`src/rtl/instr_encoder.sv`:
```
// -----------------------------------------------------------------------------
// instr_encoder
//
// Builds RV32 I, I-load, S and B instruction words from their separate fields.
// The words are streamed into instruction memory through a one-entry output
// buffer and a write-address counter. The 12-bit immediate taken in is the
// value the pipeline's immediate generator extracts from the produced word.
// B-type immediates are therefore in halfword units.
//
// Optional feature macro: IMM_RANGE_CHECK_EN
//   defined   : requests whose i_Imm does not fit in 12 signed bits are
//               handshaken but dropped, and o_Error is set (sticky).
//   undefined : i_Imm[11:0] is used as-is and o_Error is tied to 0.
//
// Parameters
//   WORD_SIZE    instruction / data / address width (>= 32)
//   BASE_ADDR    byte address of the first word written
//   DEPTH_WORDS  memory depth in words, power of two (>= 2)
//
// Ports
//   i_Clk, i_Reset    rising-edge clock, asynchronous active-high reset
//   i_Flush           synchronous clear of buffer, address, count and error
//   i_Valid/o_Ready   encode request handshake
//   i_Format          00 I, 01 I-load, 10 S, 11 B
//   i_Rd/i_Rs1/i_Rs2  register fields
//   i_Funct3          funct3 field
//   i_Imm             signed immediate
//   o_MemWrite/i_MemReady  memory write handshake
//   o_MemAddress      byte address of the buffered word
//   o_MemData         encoded instruction
//   o_Count           words written since reset/flush, saturates at DEPTH_WORDS
//   o_Wrapped         sticky, address counter has wrapped
//   o_Error           sticky, out-of-range immediate seen
// -----------------------------------------------------------------------------
module instr_encoder #(
   parameter int                   WORD_SIZE   = 32,
   parameter logic [WORD_SIZE-1:0] BASE_ADDR   = '0,
   parameter int                   DEPTH_WORDS = 1024
) (
   input  logic                           i_Clk,
   input  logic                           i_Reset,
   input  logic                           i_Flush,
   input  logic                           i_Valid,
   output logic                           o_Ready,
   input  logic [1:0]                     i_Format,
   input  logic [4:0]                     i_Rd,
   input  logic [4:0]                     i_Rs1,
   input  logic [4:0]                     i_Rs2,
   input  logic [2:0]                     i_Funct3,
   input  logic [WORD_SIZE-1:0]           i_Imm,
   output logic                           o_MemWrite,
   input  logic                           i_MemReady,
   output logic [WORD_SIZE-1:0]           o_MemAddress,
   output logic [WORD_SIZE-1:0]           o_MemData,
   output logic [$clog2(DEPTH_WORDS):0]   o_Count,
   output logic                           o_Wrapped,
   output logic                           o_Error
);

   localparam int IDX_W   = $clog2(DEPTH_WORDS);
   localparam int COUNT_W = IDX_W + 1;

   // Opcode values of the OPCODES_DEFINES set.
   localparam logic [6:0] OP_I_TYPE   = 7'b0010011;
   localparam logic [6:0] OP_I_L_TYPE = 7'b0000011;
   localparam logic [6:0] OP_S_TYPE   = 7'b0100011;
   localparam logic [6:0] OP_B_TYPE   = 7'b1100011;

   typedef enum logic [1:0] {
      FMT_I   = 2'b00,
      FMT_I_L = 2'b01,
      FMT_S   = 2'b10,
      FMT_B   = 2'b11
   } format_e;

   typedef enum logic {
      ST_EMPTY = 1'b0,
      ST_FULL  = 1'b1
   } state_e;

   state_e               state_q, state_d;
   logic [WORD_SIZE-1:0] data_q;
   logic [IDX_W-1:0]     idx_q;
   logic [COUNT_W-1:0]   count_q;
   logic                 wrapped_q;

   logic [31:0]          enc_word;
   logic [11:0]          m;
   logic                 imm_ok;
   logic                 mem_accept;
   logic                 load;

   // ---------------------------------------------------------------------------
   // Immediate range handling
   // ---------------------------------------------------------------------------
`ifdef IMM_RANGE_CHECK_EN
   logic                 err_set;
   logic                 error_q;

   // The immediate fits in 12 signed bits only when bits [W-1:11] are all copies
   // of the sign bit.
   assign imm_ok  = (&i_Imm[WORD_SIZE-1:11]) | ~(|i_Imm[WORD_SIZE-1:11]);
   // A rejected request still completes its handshake, so this uses o_Ready.
   assign err_set = i_Valid & o_Ready & ~imm_ok;

   always_ff @(posedge i_Clk or posedge i_Reset) begin
      if (i_Reset) begin
         error_q <= 1'b0;
      end else if (i_Flush) begin
         error_q <= 1'b0;
      end else if (err_set) begin
         error_q <= 1'b1;
      end
   end

   assign o_Error = error_q;
`else
   logic unused_imm_hi;

   // Silent truncation: only the low 12 bits of i_Imm are used.
   assign imm_ok        = 1'b1;
   assign unused_imm_hi = ^i_Imm[WORD_SIZE-1:12];
   assign o_Error       = 1'b0;
`endif

   // ---------------------------------------------------------------------------
   // Field packing
   // ---------------------------------------------------------------------------
   assign m = i_Imm[11:0];

   // NOTE: every output of a combinational block gets a default before the
   // case, so that no path leaves it unassigned and infers a latch.
   always_comb begin
      enc_word = '0;
      case (format_e'(i_Format))
         FMT_I:   enc_word = {m, i_Rs1, i_Funct3, i_Rd, OP_I_TYPE};
         FMT_I_L: enc_word = {m, i_Rs1, i_Funct3, i_Rd, OP_I_L_TYPE};
         FMT_S:   enc_word = {m[11:5], i_Rs2, i_Rs1, i_Funct3, m[4:0], OP_S_TYPE};
         // The B immediate is in halfword units: m[10] goes to bit 7 and
         // m[9:4] to bits [30:25], matching the generator's {31,7,30:25,11:8}.
         FMT_B:   enc_word = {m[11], m[9:4], i_Rs2, i_Rs1, i_Funct3,
                              m[3:0], m[10], OP_B_TYPE};
         default: enc_word = '0;
      endcase
   end

   // ---------------------------------------------------------------------------
   // Buffer FSM: next state and handshakes
   // ---------------------------------------------------------------------------
   always_comb begin
      state_d    = state_q;
      o_Ready    = 1'b0;
      mem_accept = 1'b0;
      load       = 1'b0;
      o_MemWrite = (state_q == ST_FULL);

      if (i_Flush) begin
         // A flush overrides everything else. A word offered in this cycle is
         // forgotten, even if the memory takes it.
         state_d = ST_EMPTY;
      end else begin
         o_Ready    = (state_q == ST_EMPTY) || i_MemReady;
         mem_accept = (state_q == ST_FULL) && i_MemReady;
         load       = i_Valid && o_Ready && imm_ok;
         if (load) begin
            state_d = ST_FULL;
         end else if (mem_accept) begin
            state_d = ST_EMPTY;
         end
      end
   end

   // ---------------------------------------------------------------------------
   // State, data buffer, address counter and status
   // ---------------------------------------------------------------------------
   // NOTE: sequential state is updated only with non-blocking assignments, so
   // every register samples values from before the clock edge.
   always_ff @(posedge i_Clk or posedge i_Reset) begin
      if (i_Reset) begin
         state_q   <= ST_EMPTY;
         // NOTE: the data buffer is a single register, not a memory array.
         // Resetting it is cheap and gives the documented o_MemData = 0.
         data_q    <= '0;
         idx_q     <= '0;
         count_q   <= '0;
         wrapped_q <= 1'b0;
      end else if (i_Flush) begin
         state_q   <= ST_EMPTY;
         data_q    <= '0;
         idx_q     <= '0;
         count_q   <= '0;
         wrapped_q <= 1'b0;
      end else begin
         state_q <= state_d;
         if (load) begin
            data_q <= WORD_SIZE'(enc_word);
         end
         if (mem_accept) begin
            // DEPTH_WORDS is a power of two, so the word index wraps by itself.
            idx_q <= idx_q + 1'b1;
            if (&idx_q) begin
               wrapped_q <= 1'b1;
            end
            if (count_q != COUNT_W'(DEPTH_WORDS)) begin
               count_q <= count_q + 1'b1;
            end
         end
      end
   end

   // The buffered word is always written at the current counter position. A
   // word loaded alongside a memory accept therefore sees the advanced address.
   assign o_MemAddress = BASE_ADDR + WORD_SIZE'({idx_q, 2'b00});
   assign o_MemData    = data_q;
   assign o_Count      = count_q;
   assign o_Wrapped    = wrapped_q;

endmodule

```
`config.mk`:
```
export PLATFORM = ihp-sg13g2
export DESIGN_NAME = instr_encoder
export DESIGN_NICKNAME = d
export VERILOG_FILES = /design/src/rtl/instr_encoder.sv
export SDC_FILE = /design/constraint.sdc
export NUM_CORES = 1
export LEC_CHECK = 0
export BUFFER_PORTS_ARGS = -buffer_cell sg13g2_buf_1
export CAP_MARGIN = 10
export CORE_MARGIN = 22
export CORE_UTILIZATION = 44
export DETAILED_ROUTE_END_ITERATION = 10
export GPL_TIMING_DRIVEN = 0
export HOLD_SLACK_MARGIN = 0.02
export MAX_ROUTING_LAYER = Metal4
export PLACE_DENSITY_LB_ADDON = 0.2
export RECOVER_POWER = 100
export SETUP_SLACK_MARGIN = 0.02
export SLEW_MARGIN = 20
export SYNTH_ARGS = -nofsm -noshare
export SYNTH_HDL_FRONTEND = slang
export SYNTH_SLANG_ARGS = --single-unit
```
`constraint.sdc`:
```
create_clock -name i_Clk -period 1.19 [get_ports i_Clk]
set_input_delay 0.0595 -clock i_Clk [delete_from_list [all_inputs] [get_ports i_Clk]]
set_output_delay 0.0595 -clock i_Clk [all_outputs]
set_load 0.005 [all_outputs]
```
==> run metrics, run 1 <==
outcome finished, final reports clean; Reg2Reg Setup Slack 100 ps; post-route standard cell area excluding fillers 6190 um2; number of sinks handled by clock tree synthesis 52; post-synthesis xor/xnor area fraction 0.0505; RePlAce Congestion 0.695; number of nets still failing antenna checks after routing 0; share of the cycle needed by the critical path after routing 0.913; Post-Synthesis Cell Area 4880 um2; share of the synthesized area in the top cell type 0.522; count of port buffers added during placement 88; post-synthesis area per instance 16.4 um2; total CTS buffers 9; antenna violations before repair 0; Setup Slack @ Placement -46.7 ps; static leakage 0.303 uW; clock period minus final worst setup slack 1090 ps; power density of the placed cells 560 nW/um2; filler-free cell count of the finished design 455; Die W 149 um; routed via count 2385; critical path startpoint category flop; final setup violating endpoints 0; capturing element type of the critical path flop; Iteration-0 DRC Markers 162; aggregate global routing overflow 0; wire length of the first global-routing pass 17.7 mm; Worst Path Required 1290 ps; multi-input logic area 1960 um2; Detail Placement HPWL 9.45 mm; number of detailed-route iterations in the first pass 4; Clk Latency, worst-skew pair 230 ps; number of warnings issued by yosys 1; pin count of the biggest net entering global routing 9; max-slew violations 0; arrival time worst endpoint 1190 ps; clock slew seen by the registers of the worst setup and hold paths 50 ps; simple logic cell fraction of the synthesized area 0.221; peak ir drop on the vdd network 13.6 mV; cell area reported after detailed placement 5850 um2; Metal4 Usage GRT 0; relative max-transition margin 0.876; worst clock skew on the final layout 2.77 ps; Core Footprint 10700 um2; overall die area 22300 um2; sequential area share after synthesis 0.522; largest buffer count on any clock path 2; number of placed instances with taps included 431; register bit total from synthesis 52; Sequential Area 2550 um2; maximum clock frequency 921 MHz; main area contributors after synthesis sg13g2_dfrbpq_1 (52%), sg13g2_mux2_1 (7.8%), sg13g2_buf_1 (6.2%); Worst Tran Pin Value 311 ps; remaining routing DRC violations 0; Worst Setup Path Type reg2reg; n_taps 0; multiplexer share of the synthesized area 0.0780; Hold Vio Cnt, Final 0; gate count of the mapped netlist 298; number of diodes 0; combinational family with the most area after synthesis simple AND/OR/NAND/NOR gates; most common cell after layout, fill and taps aside sg13g2_buf_1; final worst slack 104 ps; number of max-fanout violations in the final report 0; Area Growth Syn to Fin 26.8%; Metal3 Track Usage GR 0.113; path category of the worst min-delay check in2reg; ports placed on the boundary 136; vertical extent of the die 149 um; starting density of the core 0.455; layout cell share with drive strength beyond 1 0.0330; layout net count 510; count of maximum capacitance violations 0; aggregate global-route resource usage 0.102; commonest register cell after synthesis sg13g2_dfrbpq_1; count of unique library cells instantiated by Yosys 25; Routed WL per cell 25.7 um; post-synthesis cell type with the largest combined area sg13g2_dfrbpq_1; Metal2 track utilization from global routing 0.188; clk root buf sg13g2_buf_4; maximum level of the CTS H-tree 3; number of rows in the core area 27; Fillers 629; Post-Route Hold Slack 105 ps; ratio of routed vias to standard cells 5.24; vias in the first global route 2513; fraction of the mapped netlist area in compound gates 0.0531; top library cells by usage in the layout, fill and taps aside sg13g2_buf_1 (148), sg13g2_dfrbpq_1 (51), sg13g2_nor2_1 (42), sg13g2_nand2_1 (42); sum of routed wire length over all layers 11.7 mm; most utilized layer in the global route result Metal2; CTS tree done; setup repair after global routing missed its margin false; largest fanout of any net on the critical path 8
## per-layer routing
layer   vias up  share of wire  routed length, um
Metal3       39           0.45               5250
Metal1     1288              -                  -
Metal4        0          0.016                184
Metal5        -              0                  0
Metal2     1058           0.54               6270
## layout make-up
class                      count  share of cell area
buffer                        42              0.0519
multi-input combinational    196               0.317
sequential                    52               0.412
timing repair buffer         121               0.160
tie                           25              0.0293
clock inverter                 4             0.00352
clock buffer                   9              0.0211
inverter                       6             0.00528
## state kept, by name, indices dropped and copies added (netlist names)
register,count
o_Wrapped,1
idx_q,10
o_MemData,29
o_Count,11
o_MemWrite,1
## worst paths after layout
kind                       cells past startpoint                        end                       from
setup / recovery                               6  o_MemData[21]$_DFFE_PP0P_     o_MemWrite$_DFFE_PP0P_
hold / removal                                 4   o_MemData[7]$_DFFE_PP0P_                    i_Rd[0]
setup reg to reg                               6  o_MemData[21]$_DFFE_PP0P_     o_MemWrite$_DFFE_PP0P_
hold reg to reg                                2  o_MemData[15]$_DFFE_PP0P_  o_MemData[15]$_DFFE_PP0P_
max in group asynchronous                      4   o_MemData[7]$_DFFE_PP0P_                    i_Reset
min in group asynchronous                      3  o_MemData[30]$_DFFE_PP0P_                    i_Reset
## Yosys cell counts (2+ instances only)
| library cell | n |
|---|---|
| sg13g2_xor2_1 | 7 |
| sg13g2_dfrbpq_1 | 52 |
| sg13g2_nand3_1 | 3 |
| sg13g2_and2_1 | 3 |
| sg13g2_a21oi_1 | 24 |
| sg13g2_o21ai_1 | 3 |
| sg13g2_or2_1 | 2 |
| sg13g2_nor2b_1 | 2 |
| sg13g2_or3_1 | 4 |
| sg13g2_inv_1 | 6 |
| sg13g2_xnor2_1 | 10 |
| sg13g2_nand2_1 | 42 |
| sg13g2_nor4_1 | 5 |
| sg13g2_nand2b_1 | 2 |
| sg13g2_nor3_1 | 14 |
| sg13g2_nand4_1 | 8 |
| sg13g2_buf_1 | 42 |
| sg13g2_mux2_1 | 21 |
| sg13g2_nor2_1 | 42 |
## critical path, cell delays in order, from the launching register on
cell and delay (ps):
sg13g2_dfrbpq_2 210, sg13g2_nand2b_1 90, sg13g2_and2_2 180, sg13g2_buf_1 110
sg13g2_buf_1 180, sg13g2_nor2_1 70, sg13g2_nor3_1 110
## cells by family (layout without fill, tap and decap cells)
logic type,count (synthesis),after routing
flops,52,52
simple gates,130,130
mux,21,21
xor+xnor,17,17
buf+inv,49,182
other cells,1,25
compound gates,28,28
## through the flow
| step | TNS (ps) | power (uW) | util |
|---|---|---|---|
| 2_1_floorplan | 0 | 2670 | - |
| 3_3_place_gp | 0 | 2790 | 0.531 |
| 3_5_place_dp | -331 | 2810 | 0.545 |
| 4_1_cts | 0 | 3490 | 0.577 |
| 5_1_grt | 0 | 3600 | 0.577 |
| 6_report | 0 | 3470 | 0.577 |
## what timing repair did
| item | in CTS | in global routing |
|---|---|---|
| endpoints found under the setup margin | 17 | 22 |
| resized for setup | 2 | 5 |
| hold endpoints to repair | 11 | 0 |
| hold buffers | 11 | 0 |
| setup buffers | 1 | 0 |
| pin swaps | 0 | 0 |
## report_power, final
group	switching (uW)	internal (uW)	total, uW
clock network	374	289	663
registers	24.8	2440	2460
logic	184	159	343
total	583	2880	3470
(Power assumes the default switching activity.)
==> run 2: changes to the inputs <==
Settings changed: CAP_MARGIN 10 to unset, CORE_UTILIZATION 44 to 45, CTS_BUF_LIST set to sg13g2_buf_4 sg13g2_buf_8.
==> run 2 against run 1 <==
  * Final cell count is the same
  * Hold slack worse by 5.2 ps
  * Cell area is essentially flat
  * Sequential share of layout area hardly changed
  * Core utilization rose by 0.78 points
  * Sequential power about the same
  * Combinational power about the same
  * Clock-buffer cell count did not move
  * Critical path depth unchanged
  * Power rose by 0.50%
==> run metrics, run 2 (synthesized netlist as in run 1, its figures left out) <==
number of max-fanout violations in the final report 0 (unchanged); Clk Latency, worst-skew pair 240 ps (was 230 ps); number of nets still failing antenna checks after routing 0 (unchanged); Post-Route Hold Slack 99.4 ps (was 105 ps); max-slew violations 0 (unchanged); Area Growth Syn to Fin 26.7% (was 26.8%); ratio of routed vias to standard cells 5.32 (was 5.24); ports placed on the boundary 136 (unchanged); clock slew seen by the registers of the worst setup and hold paths 50 ps (about the same); Core Footprint 10600 um2 (was 10700 um2); number of detailed-route iterations in the first pass 4 (unchanged); Metal2 wire length 6.26 mm (was 6.27 mm); Die W 148 um (was 149 um); Detail Placement HPWL 9.30 mm (was 9.45 mm); critical path startpoint category flop (unchanged); wire length of the first global-routing pass 17.8 mm (was 17.7 mm); maximum clock frequency 922 MHz (was 921 MHz); kind of cell adding the most delay to the critical path simple AND/OR/NAND/NOR gates (unchanged); Worst Setup Path Type reg2reg (unchanged); clk root buf sg13g2_buf_4 (unchanged); number of rows in the core area 27 (unchanged); peak ir drop on the vdd network 4.71 mV (was 13.6 mV); number of sinks handled by clock tree synthesis 52 (unchanged); top library cells by usage in the layout, fill and taps aside sg13g2_buf_1 (148), sg13g2_dfrbpq_1 (51), sg13g2_nor2_1 (42), sg13g2_nand2_1 (42), sg13g2_tielo (25) (was sg13g2_buf_1 (148), sg13g2_dfrbpq_1 (51), sg13g2_nor2_1 (42), sg13g2_nand2_1 (42)); total Metal3 wirelength after detailed routing 5.29 mm (was 5.25 mm); remaining routing DRC violations 0 (unchanged); n_taps 0 (unchanged); relative max-transition margin 0.876 (about the same); stage delay of the slowest cell on the critical path 220 ps (was 210 ps); sum of routed wire length over all layers 11.7 mm (about the same); Worst Tran Pin Value 311 ps (about the same); largest buffer count on any clock path 2 (unchanged); Routed WL per cell 25.6 um (was 25.7 um); aggregate global-route resource usage 0.103 (was 0.102); post-route standard cell area excluding fillers 6190 um2 (about the same); maximum level of the CTS H-tree 3 (unchanged); path category of the worst min-delay check in2reg (unchanged); count of maximum capacitance violations 0 (unchanged); Setup Slack @ Placement -44.9 ps (was -46.7 ps); Worst Path Required 1310 ps (was 1290 ps); capturing element type of the critical path flop (unchanged); total chip power 3480 uW (was 3470 uW); number of flip-flops under the largest register name 29 (unchanged); cell area reported after detailed placement 5840 um2 (was 5850 um2); power density of the placed cells 563 nW/um2 (was 560 nW/um2); pin count of the biggest net entering global routing 9 (unchanged); static leakage 0.297 uW (was 0.303 uW); outcome finished, final reports clean (unchanged); antenna violations before repair 0 (unchanged); final worst slack 105 ps (was 104 ps); number of buffer and inverter instances along the worst setup path 2 (unchanged); RePlAce Congestion 0.718 (was 0.695); worst clock skew on the final layout 8.14 ps (was 2.77 ps); most common cell after layout, fill and taps aside sg13g2_buf_1 (unchanged); overall die area 22000 um2 (was 22300 um2); slowest CP cell sg13g2_dfrbpq_1 (was sg13g2_dfrbpq_2); layout net count 510 (unchanged); Iteration-0 DRC Markers 115 (was 162); Hold Vio Cnt, Final 0 (unchanged); aggregate global routing overflow 0 (unchanged); number of diodes 0 (unchanged); starting density of the core 0.461 (was 0.455); layout cell share with drive strength beyond 1 0.0374 (was 0.0330); DR WL Metal4 112 um (was 184 um); setup repair after global routing missed its margin false (unchanged); vertical extent of the die 148 um (was 149 um); largest fanout of any net on the critical path 6 (was 8); total CTS buffers 9 (unchanged); count of port buffers added during placement 88 (unchanged); share of the cycle needed by the critical path after routing 0.911 (was 0.913); clock period minus final worst setup slack 1080 ps (was 1090 ps); routed via count 2421 (was 2385); final setup violating endpoints 0 (unchanged); vias in the first global route 2581 (was 2513); arrival time worst endpoint 1200 ps (was 1190 ps); sequence of cells on the critical path and4_1, buf_8, nand3_1, buf_1, or3_1, a21oi_1 (was nand2b_1, and2_2, buf_1, buf_1, nor2_1, nor3_1); CTS tree done (unchanged)
## run 2: worst min-delay path, cell delays in order
cell	delay [ps]
sg13g2_buf_1	50
sg13g2_mux2_1	110
sg13g2_nand2_1	40
sg13g2_a21oi_1	50
## run 2: routing by layer
metal	vias to the layer above	share of wire	global-route usage
Metal1	1291	-	-
Metal2	1096	0.54	0.191
Metal3	34	0.45	0.115
Metal4	0	0.0096	0
Metal5	-	0	-
## run 2: worst paths after layout
check / depth (start not counted) / to / from / slack (ps)
max: 6 / idx_q[8]$_DFFE_PP0P_ / idx_q[0]$_DFFE_PP0P_ / 110
min: 4 / o_MemData[8]$_DFFE_PP0P_ / i_Rd[1] / 100
max reg2reg: 6 / idx_q[8]$_DFFE_PP0P_ / idx_q[0]$_DFFE_PP0P_ / 110
min reg2reg: 2 / o_MemData[4]$_DFFE_PP0P_ / o_MemData[4]$_DFFE_PP0P_ / 300
max in group asynchronous: 5 / o_MemData[12]$_DFFE_PP0P_ / i_Reset / 380
min in group asynchronous: 3 / o_MemData[6]$_DFFE_PP0P_ / i_Reset / 250
## run 2: stage by stage
step / util / TNS [ps] / cells
after floorplan: - / 0 / 322
after detailed placement: 0.552 / -194 / 430
after global routing: 0.585 / 0 / 455
after CTS: 0.584 / 0 / 455
final: 0.585 / 0 / 455
after global placement: 0.538 / 0 / 410
## run 2: cell type report
class	instances	area (um2)
timing repair buffer	121	982
multi-input combinational	196	1970
fill	602	4390
clock buffer	9	131
buffer	42	321
sequential	52	2550
tie	25	181
inverter	6	32.7
clock inverter	4	21.8
## run 2: report_power, final
part	switching, uW	total, uW	internal (uW)
combinational	186	344	159
sequential	24.8	2460	2430
clock	391	681	289
## run 2: repair_timing
item,CTS,global route
gates resized for setup,2,6
hold buffers,10,0
setup buffers,3,0
endpoints found under the setup margin,17,26
hold endpoints to repair,10,0
==> run 3: changes to the inputs <==
Settings changed: GPL_TIMING_DRIVEN 0 to 1.
==> run 3 against run 2 <==
  * First-iteration DRC count fell by 19%
  * Largest power group unchanged
  * Critical path depth fell by 1
  * Wire length fell by 6.2%
  * Critical path type unchanged
  * Combinational power fell by 8.4%
  * Critical endpoint is now idx_q[7]$_DFFE_PP0P_
  * Cell area fell by 4.0%
  * Final cell count fell by 6.2%
  * Setup slack improved by 24 ps
==> run metrics, run 3 (synthesized netlist as in run 1, its figures left out) <==
aggregate global routing overflow 0 (unchanged); number of rows in the core area 27 (unchanged); top library cells by usage in the layout, fill and taps aside sg13g2_buf_1 (126), sg13g2_dfrbpq_1 (52), sg13g2_nor2_1 (42), sg13g2_nand2_1 (42) (was sg13g2_buf_1 (148), sg13g2_dfrbpq_1 (51), sg13g2_nor2_1 (42), sg13g2_nand2_1 (42), sg13g2_tielo (25)); most common cell after layout, fill and taps aside sg13g2_buf_1 (unchanged); Net Switching 569 uW (was 602 uW); antenna violations before repair 0 (unchanged); vertical extent of the die 148 um (unchanged); relative max-transition margin 0.874 (was 0.876); Comb power frac 0.092 (was 0.099); CTS tree done (unchanged); overall die area 22000 um2 (unchanged); Worst Tran Pin Value 316 ps (was 311 ps); sum of routed wire length over all layers 10.9 mm (was 11.7 mm); wire length of the first global-routing pass 16.6 mm (was 17.8 mm); remaining routing DRC violations 0 (unchanged); power density of the placed cells 578 nW/um2 (was 563 nW/um2); number of placed instances with taps included 405 (was 430); filler-free cell count of the finished design 427 (was 455); Worst Setup Path Type reg2reg (unchanged); maximum clock frequency 943 MHz (was 922 MHz); Die W 148 um (unchanged); Clk Latency, worst-skew pair 230 ps (was 240 ps); Hold Vio Cnt, Final 0 (unchanged); worst clock skew on the final layout 6.74 ps (was 8.14 ps); starting density of the core 0.461 (unchanged); number of nets still failing antenna checks after routing 0 (unchanged); routed via count 2256 (was 2421); capturing element type of the critical path flop (unchanged); Detail Placement HPWL 8.71 mm (was 9.30 mm); Internal Dissipation 2860 uW (was 2880 uW); Core Footprint 10600 um2 (unchanged); number of max-fanout violations in the final report 0 (unchanged); layout cell share with drive strength beyond 1 0.0211 (was 0.0374); cell area reported after detailed placement 5650 um2 (was 5840 um2); fraction of power consumed by sequential logic 0.716 (was 0.706); # resized after CTS 0 (was 2); n_taps 0 (unchanged); Routed WL per cell 25.6 um (about the same); Finished Core Util 0.561 (was 0.585); share of the cycle needed by the critical path after routing 0.891 (was 0.911); number of detailed-route iterations in the first pass 4 (unchanged); post-route standard cell area excluding fillers 5940 um2 (was 6190 um2); Metal2 wire length 5.97 mm (was 6.26 mm); total Metal3 wirelength after detailed routing 4.88 mm (was 5.29 mm); number of sinks handled by clock tree synthesis 52 (unchanged); Iteration-0 DRC Markers 93 (was 115); peak ir drop on the vdd network 6.63 mV (was 4.71 mV); ratio of routed vias to standard cells 5.28 (was 5.32); largest buffer count on any clock path 2 (unchanged); max-slew violations 0 (unchanged); Total Neg Setup Slack 0 ps (unchanged); final setup violating endpoints 0 (unchanged); total chip power 3430 uW (was 3480 uW); topmost layer with routed signal wires Metal4 (unchanged); aggregate global-route resource usage 0.0959 (was 0.103); arrival time worst endpoint 1160 ps (was 1200 ps); Area Growth Syn to Fin 21.6% (was 26.7%); static leakage 0.310 uW (was 0.297 uW); clk root buf sg13g2_buf_4 (unchanged); Worst Path Required 1290 ps (was 1310 ps); number of flip-flops under the largest register name 29 (unchanged); clock network power share 0.192 (was 0.195); switching part of the total 0.166 (was 0.173); setup repair after global routing missed its margin false (unchanged); ports placed on the boundary 136 (unchanged); pin count of the biggest net entering global routing 9 (unchanged); largest fanout of any net on the critical path 5 (was 6); clock slew seen by the registers of the worst setup and hold paths 50 ps (about the same); clock period minus final worst setup slack 1060 ps (was 1080 ps); count of maximum capacitance violations 0 (unchanged); DR WL Metal4 94 um (was 112 um); total CTS buffers 9 (unchanged); maximum level of the CTS H-tree 3 (unchanged); number of diodes 0 (unchanged); outcome finished, final reports clean (unchanged); vias in the first global route 2447 (was 2581); RePlAce Congestion 0.717 (was 0.718); critical path startpoint category flop (unchanged); count of port buffers added during placement 90 (was 88); path category of the worst min-delay check in2reg (unchanged); layout net count 482 (was 510)
==> run 3: cell types whose count changed in the layout (fill, tap and decap cells not counted) <==
cell | before | now
sg13g2_and2_2 | 1 | 0
sg13g2_buf_1 | 148 | 126
sg13g2_buf_2 | 3 | 0
sg13g2_dfrbpq_1 | 51 | 52
sg13g2_dfrbpq_2 | 1 | 0
sg13g2_a21oi_1 | 24 | 25
sg13g2_and2_1 | 2 | 3
sg13g2_dlygate4sd3_1 | 10 | 9
sg13g2_a21oi_2 | 1 | 0
sg13g2_buf_8 | 1 | 0
sg13g2_buf_4 | 10 | 9
==> run 3: timing repair <==
| item | CTS | global route |
|---|---|---|
| hold buffers | 9 | 0 |
| hold endpoints to repair | 9 | 0 |
| setup buffers | 0 | 0 |
==> run 3: power by group through the flow <==
| stage | sequential (uW) | combinational [uW] | clock, uW |
|---|---|---|---|
| after floorplan | 2490 | 178 | 0 |
| after global placement | 2490 | 292 | 0 |
| after detailed placement | 2490 | 297 | 0 |
| after CTS | 2460 | 316 | 683 |
| after global routing | 2460 | 356 | 741 |
| final | 2460 | 315 | 661 |
==> run 3: routing by layer <==
metal	up-vias	GRT usage
Metal1	1238	-
Metal2	1000	0.179
Metal3	18	0.106
Metal4	0	0
Metal5	-	-
==> run 3: stage by stage <==
step,hold WS [ps],setup WS [ps]
final,52.7,130
after global routing,31.9,34.3
after floorplan,163,113
after CTS,38.1,123
after global placement,228,173
after detailed placement,231,138
==> run 3: worst paths after layout <==
path	start	to	cells after the start	slack [ps]
worst max-delay path	o_MemWrite$_DFFE_PP0P_	idx_q[7]$_DFFE_PP0P_	5	130
worst min-delay path	i_Valid	o_MemWrite$_DFFE_PP0P_	3	50
worst max register to register	o_MemWrite$_DFFE_PP0P_	idx_q[7]$_DFFE_PP0P_	5	130
worst min register to register	o_MemData[4]$_DFFE_PP0P_	o_MemData[4]$_DFFE_PP0P_	2	300
max in group asynchronous	i_Reset	o_MemData[29]$_DFFE_PP0P_	4	570
min in group asynchronous	i_Reset	o_MemData[18]$_DFFE_PP0P_	2	180
==> run 3: final cells by class <==
class / instances / area (um2)
flip-flops and latches: 52 / 2550
clock buffers: 9 / 131
inverters: 6 / 32.7
fillers: 611 / 4640
multi-input cells: 196 / 1960
tie cells: 25 / 181
clock inverters: 4 / 21.8
repair buffers: 135 / 1060
==> run 3: critical path, cell delays in order, from the launching register on <==
cell,delay [ps]
sg13g2_dfrbpq_1,230
sg13g2_and4_1,190
sg13g2_buf_1,130
sg13g2_nand4_1,160
sg13g2_or3_1,160
sg13g2_a21oi_1,70
